$ cat config.mk
export PLATFORM = ihp-sg13g2
export DESIGN_NAME = arb8_rr
export DESIGN_NICKNAME = d
export VERILOG_FILES = /design/src/rtl/arb8_rr.sv
export SDC_FILE = /design/constraint.sdc
export NUM_CORES = 1
export LEC_CHECK = 0
export BUFFER_PORTS_ARGS = -buffer_cell sg13g2_buf_2
export CAP_MARGIN = 5
export CORE_ASPECT_RATIO = 1.25
export CORE_MARGIN = 25
export CORE_UTILIZATION = 53
export DETAILED_ROUTE_END_ITERATION = 12
export GPL_TIMING_DRIVEN = 0
export PLACE_DENSITY = 0.77
export SETUP_SLACK_MARGIN = 0.5
export SYNTH_ARGS = -nofsm -noshare
export SYNTH_HDL_FRONTEND = slang
export SYNTH_SLANG_ARGS = --single-unit
$ cat constraint.sdc
create_clock -name CK -period 1.8 [get_ports CK]
set_input_delay 0 -clock CK [delete_from_list [all_inputs] [get_ports CK]]
set_output_delay 0 -clock CK [all_outputs]
set_load 0.02 [all_outputs]
$ cat src/rtl/arb8_rr.sv
// Eight-way round-robin arbiter with grant hold and optional hold-time preemption.
// Grants, valid and index are all registered; handoff between owners costs no idle cycle.
module arb8_rr #(
    parameter int HOLD_MAX = 0
) (
    input  logic       CK,
    input  logic       CD,
    input  logic [7:0] REQ,
    output logic [7:0] GNT,
    output logic       GVLD,
    output logic [2:0] GIDX
);

    typedef enum logic {
        ST_IDLE = 1'b0,
        ST_BUSY = 1'b1
    } state_t;

    localparam logic [7:0] HOLD_LIM = 8'(HOLD_MAX);

    state_t     r_state;
    state_t     w_state_next;
    logic [2:0] r_ptr;
    logic [2:0] w_ptr_next;
    logic [7:0] r_hcnt;
    logic [7:0] w_hcnt_next;
    logic [7:0] r_gnt;
    logic [7:0] w_gnt_next;
    logic       r_gvld;
    logic       w_gvld_next;
    logic [2:0] r_gidx;
    logic [2:0] w_gidx_next;

    // The current owner is masked out of the candidate set; in IDLE r_gnt is zero so
    // nothing is masked, and on release the owner's bit is already low.
    logic [7:0] w_req_cand;
    logic [7:0] w_rot;
    logic [2:0] w_off;
    logic [2:0] w_win;
    logic       w_any;
    logic       w_own_req;
    logic       w_expired;
    logic [7:0] w_hcnt_inc;

    assign w_req_cand = REQ & ~r_gnt;
    assign w_any      = |w_req_cand;
    assign w_own_req  = REQ[r_gidx];
    assign w_hcnt_inc = (r_hcnt == 8'hFF) ? 8'hFF : r_hcnt + 8'd1;

    // Rotate the candidates so that bit 0 of w_rot is the requester at PTR.
    generate
        for (genvar gi = 0; gi < 8; gi++) begin : g_rot
            assign w_rot[gi] = w_req_cand[r_ptr + 3'(gi)];
        end
    endgenerate

    always_comb begin
        w_off = 3'd0;
        for (int k = 7; k >= 0; k--) begin
            if (w_rot[k]) begin
                w_off = 3'(k);
            end
        end
    end

    assign w_win = r_ptr + w_off;

    generate
        if (HOLD_MAX == 0) begin : g_no_preempt
            assign w_expired = 1'b0;
        end else begin : g_preempt
            assign w_expired = (r_hcnt >= HOLD_LIM);
        end
    endgenerate

    always_ff @(posedge CK) begin
        if (CD) begin
            r_state <= ST_IDLE;
            r_ptr   <= 3'd0;
            r_hcnt  <= 8'd0;
            r_gnt   <= 8'd0;
            r_gvld  <= 1'b0;
            r_gidx  <= 3'd0;
        end else begin
            r_state <= w_state_next;
            r_ptr   <= w_ptr_next;
            r_hcnt  <= w_hcnt_next;
            r_gnt   <= w_gnt_next;
            r_gvld  <= w_gvld_next;
            r_gidx  <= w_gidx_next;
        end
    end

    always_comb begin
        logic do_grant;
        logic go_idle;

        w_state_next = r_state;
        w_ptr_next   = r_ptr;
        w_hcnt_next  = r_hcnt;
        w_gnt_next   = r_gnt;
        w_gvld_next  = r_gvld;
        w_gidx_next  = r_gidx;
        do_grant     = 1'b0;
        go_idle      = 1'b0;

        case (r_state)
            ST_IDLE: begin
                do_grant = w_any;
            end
            ST_BUSY: begin
                if (!w_own_req) begin
                    // Release wins over a coincident preemption.
                    do_grant = w_any;
                    go_idle  = !w_any;
                end else if (w_expired && w_any) begin
                    do_grant = 1'b1;
                end else begin
                    w_hcnt_next = w_hcnt_inc;
                end
            end
            default: begin
                go_idle = 1'b1;
            end
        endcase

        if (do_grant) begin
            w_state_next = ST_BUSY;
            w_gnt_next   = 8'b1 << w_win;
            w_gvld_next  = 1'b1;
            w_gidx_next  = w_win;
            w_hcnt_next  = 8'd1;
            w_ptr_next   = w_win + 3'd1;
        end else if (go_idle) begin
            w_state_next = ST_IDLE;
            w_gnt_next   = 8'd0;
            w_gvld_next  = 1'b0;
            w_hcnt_next  = 8'd0;
        end
    end

    assign GNT  = r_gnt;
    assign GVLD = r_gvld;
    assign GIDX = r_gidx;

endmodule
==> qor.csv <==
stage,metric,value,unit
status,status,"finished, violations left",
status,failing checks,setup timing,
cells_and_area,Area growth syn-to-layout,38.1,%
cts,Sink Count,15,
logic_synthesis,warnings from Yosys,1,
logic_synthesis,"Seq/Total Area, Yosys",28.1,%
detailed_routing,Total Wirelength,6.55,mm
global_routing,first-pass GRT wire length,9.42,mm
detailed_routing,Post-route DRC,0,
floorplanning,Die Y-Extent,129,um
setup_path,critical-path cell list,buf_2 -> nand2_2 -> xor2_1 -> mux4_1 -> or2_1 -> o21ai_1 -> buf_1 -> nand2_2 -> buf_1 -> buf_1 -> buf_1 -> buf_2 -> xnor2_1 -> or3_1 -> a21oi_1,
detailed_routing,Vias per Instance,6.23,
place,GPL Wtd Cong,0.500,
global_routing,grt ovf,0,
place,detailed placer's ending HPWL,4.32,mm
logic_synthesis,Syn Inst Count,153,
setup_path,Crit-path slowest cell,mux4_1,
place,worst slack at placement,-0.480,ns
logic_synthesis,"Cell Area, Synth",0.00262,mm2
cells_and_area,Nets,255,
setup_path,"Largest stage delay, worst path",0.29,ns
global_routing,vias in the first global route,1412,
min_path,HP Class,input pin to flip-flop,
timing,Finish-stage setup viols,14,
cts,"Reg clk slew, reported paths",0.04,ns
logic_synthesis,commonest cells in the netlist,"a21oi_1 (17), nand2_1 (16), dfrbpq_1 (15), mux4_1 (12)",
cells_and_area,Fillers,192,
timing,Worst slew margin,91.4,%
timing,min cycle time layout,1.97,ns
cells_and_area,share of layout cells above drive strength 1,35.7,%
timing,worst hold margin,0.333,ns
global_routing,largest net degree at the start of global routing,9,
detailed_routing,vias,1521,
timing,final period utilization,110,%
setup_path,Crit. End Element,flip-flop,
logic_synthesis,largest cells by area after synthesis,"dfrbpq_1 (28%), mux4_1 (17%), mux2_2 (6.9%)",
power,power per cell area,852,mW/mm2
logic_synthesis,Avg Inst Size Synth,17.1,um2
cts,CTS Buf Count,5,
flow_run,max_cap viols,0,
setup_path,Critical Path Fanout Max,3,
power,"Power, Total",3.08,mW
logic_synthesis,top_reg_cell synth,dfrbpq_1,
timing,final slew viol count,0,
global_routing,initial antenna violation count,0,
cells_and_area,ant diodes,0,
detailed_routing,ANT nets after route,0,
cells_and_area,FF+latch area,738,um2
setup_path,WS Path Type,flip-flop to flip-flop,
setup_path,Crit path top cell by count,buf_1,
timing,max-fanout violation count,0,
setup_path,data arrival time of the worst path,2.03,ns
setup_path,Worst setup startpoint,r_ptr[0],
global_routing,Global Route Usage Sum,6.07,%
setup_path,CP bufs+invs,6,
cts,Longest Clk Path Bufs,2,
cts,H-tree Lvls,2,
setup_path,Worst EP required,1.86,ns
cells_and_area,post-layout util,76.6,%
logic_synthesis,Netlist cell types,31,
detailed_routing,WL Metal3,2.27,mm
setup_path,"delay-heaviest family, CP",buffers and inverters,
detailed_routing,Metal4 routed WL,432,um
setup_path,element type at the critical path start,flip-flop,
floorplanning,Die ar.,0.0145,mm2
min_path,critical hold path startpoint,REQ[3],
detailed_routing,First-pass DRT Iterations,4,
setup_path,Crit Reg-Reg Startpoint,r_ptr[0],
detailed_routing,routed length per instance,26.8,um
timing,Worst Tran Pin Value,0.215,ns
detailed_routing,wl on Metal2,3.84,mm
timing,RSZ-0062 raised after global routing,true,
logic_synthesis,cell taking the most area after synthesis,dfrbpq_1,
cells_and_area,Multi-input gate area,0.00181,mm2
place,Port Buffers,21,
timing,fmax,507,MHz
floorplanning,width of the die,113,um
power,static leakage,102,nW
floorplanning,initial core utilization,55.5,%
logic_synthesis,post-synthesis register bit count,15,
detailed_routing,DR iter-0 viols,150,
timing,Hold Fails Final Rpt,0,
cts,Clock Root Buffer,buf_4,
floorplanning,Well Taps,0,
floorplanning,cell row count,20,
cts,CTS tree,done,
power,Worst VDD drop,0.00819,V
floorplanning,core area,0.00472,mm2
logic_synthesis,Synth top area share,28.1,%
timing,Final WS setup,-0.173,ns
cts,Worst-Skew Late Latency,0.19,ns
logic_synthesis,most common cell in the netlist,a21oi_1,
timing,Layout Skew,0.00145,ns
timing,Setup TNS Final,-1.65,ns
floorplanning,# IOs,22,
per-layer routing:
layer   GRT usage [%]  up-vias  part of all wire, %
Metal1              -      740                    -
Metal2           18.1      707                   59
Metal3           7.53       74                   35
Metal4              0        0                  6.6
Metal5              0        -                    0
path summary, 6_finish.rpt:
kind	slack, ns	cells past startpoint	endpoint
worst max-delay path	-0.17	15	r_ptr[1]
worst min-delay path	0.33	6	GVLD
worst max register to register	-0.17	15	r_ptr[1]
worst min register to register	0.35	2	GNT[7]
area by class of cell:
cell class | count | area share, %
inverters | 4 | 0.753
multi-input cells | 126 | 50.0
flip-flops and latches | 15 | 20.4
clock inverters | 1 | 0.151
clock buffers | 5 | 2.01
plain buffers | 7 | 4.27
repair buffers | 71 | 19.4
tie cells | 15 | 3.01
worst min-delay path: stages:
cell and delay, ns:
buf_2 0.07, nor2b_2 0.14, nor4_1 0.06, nand2_1 0.08, inv_1 0.04, a21oi_1 0.07
timing repair:
item	in CTS	in global routing
pin swaps	18	16
setup buffers	35	8
gates resized for setup	30	19
hold buffers	1	0
setup endpoints to repair	14	14
hold endpoints to repair	4	0
where the power goes:
group | total [mW] | switching [mW] | internal, mW
Sequential | 0.656 | 0.0659 | 0.590
Combinational | 2.23 | 0.974 | 1.25
Clock | 0.193 | 0.0898 | 0.104
cells in the final DEF, fill, tap and decap left out, types with 4 or more instances in the layout:
master    count
mux2_1        8
mux4_1       12
o21ai_1       5
tiehi        15
nor2_2        4
a21oi_2       7
buf_4         6
nand2b_1     11
buf_8         6
dfrbpq_1     13
a21oi_1      11
buf_2        33
nand2_1      12
mux2_2        9
nor2_1        5
inv_1         4
nand2_2       5
xnor2_1       7
buf_1        34
nor2b_2      10
stage by stage:
stage / area, um2 / cells
6_report: 3610 / 244
5_1_grt: 3610 / 244
4_1_cts: 3490 / 236
3_5_place_dp: 2980 / 194
3_3_place_gp: 2930 / 188
2_1_floorplan: 2740 / 167
cell families after synthesis:
logic type             after synthesis  share of synthesized area (%)
XOR/XNOR                            10                           5.55
multiplexers                        29                           29.9
flip-flops                          15                           28.1
AO/OA/AOI/OAI                       25                           9.01
AND/OR/NAND/NOR                     62                           20.7
buffers and inverters               11                           6.45
other                                1                          0.277
flip-flops by register name (all words and copies together) (netlist names):
register / count
GNT: 8
GIDX: 3
GVLD: 1
r_ptr: 3
No activity file was read; power rests on OpenSTA's default activity.
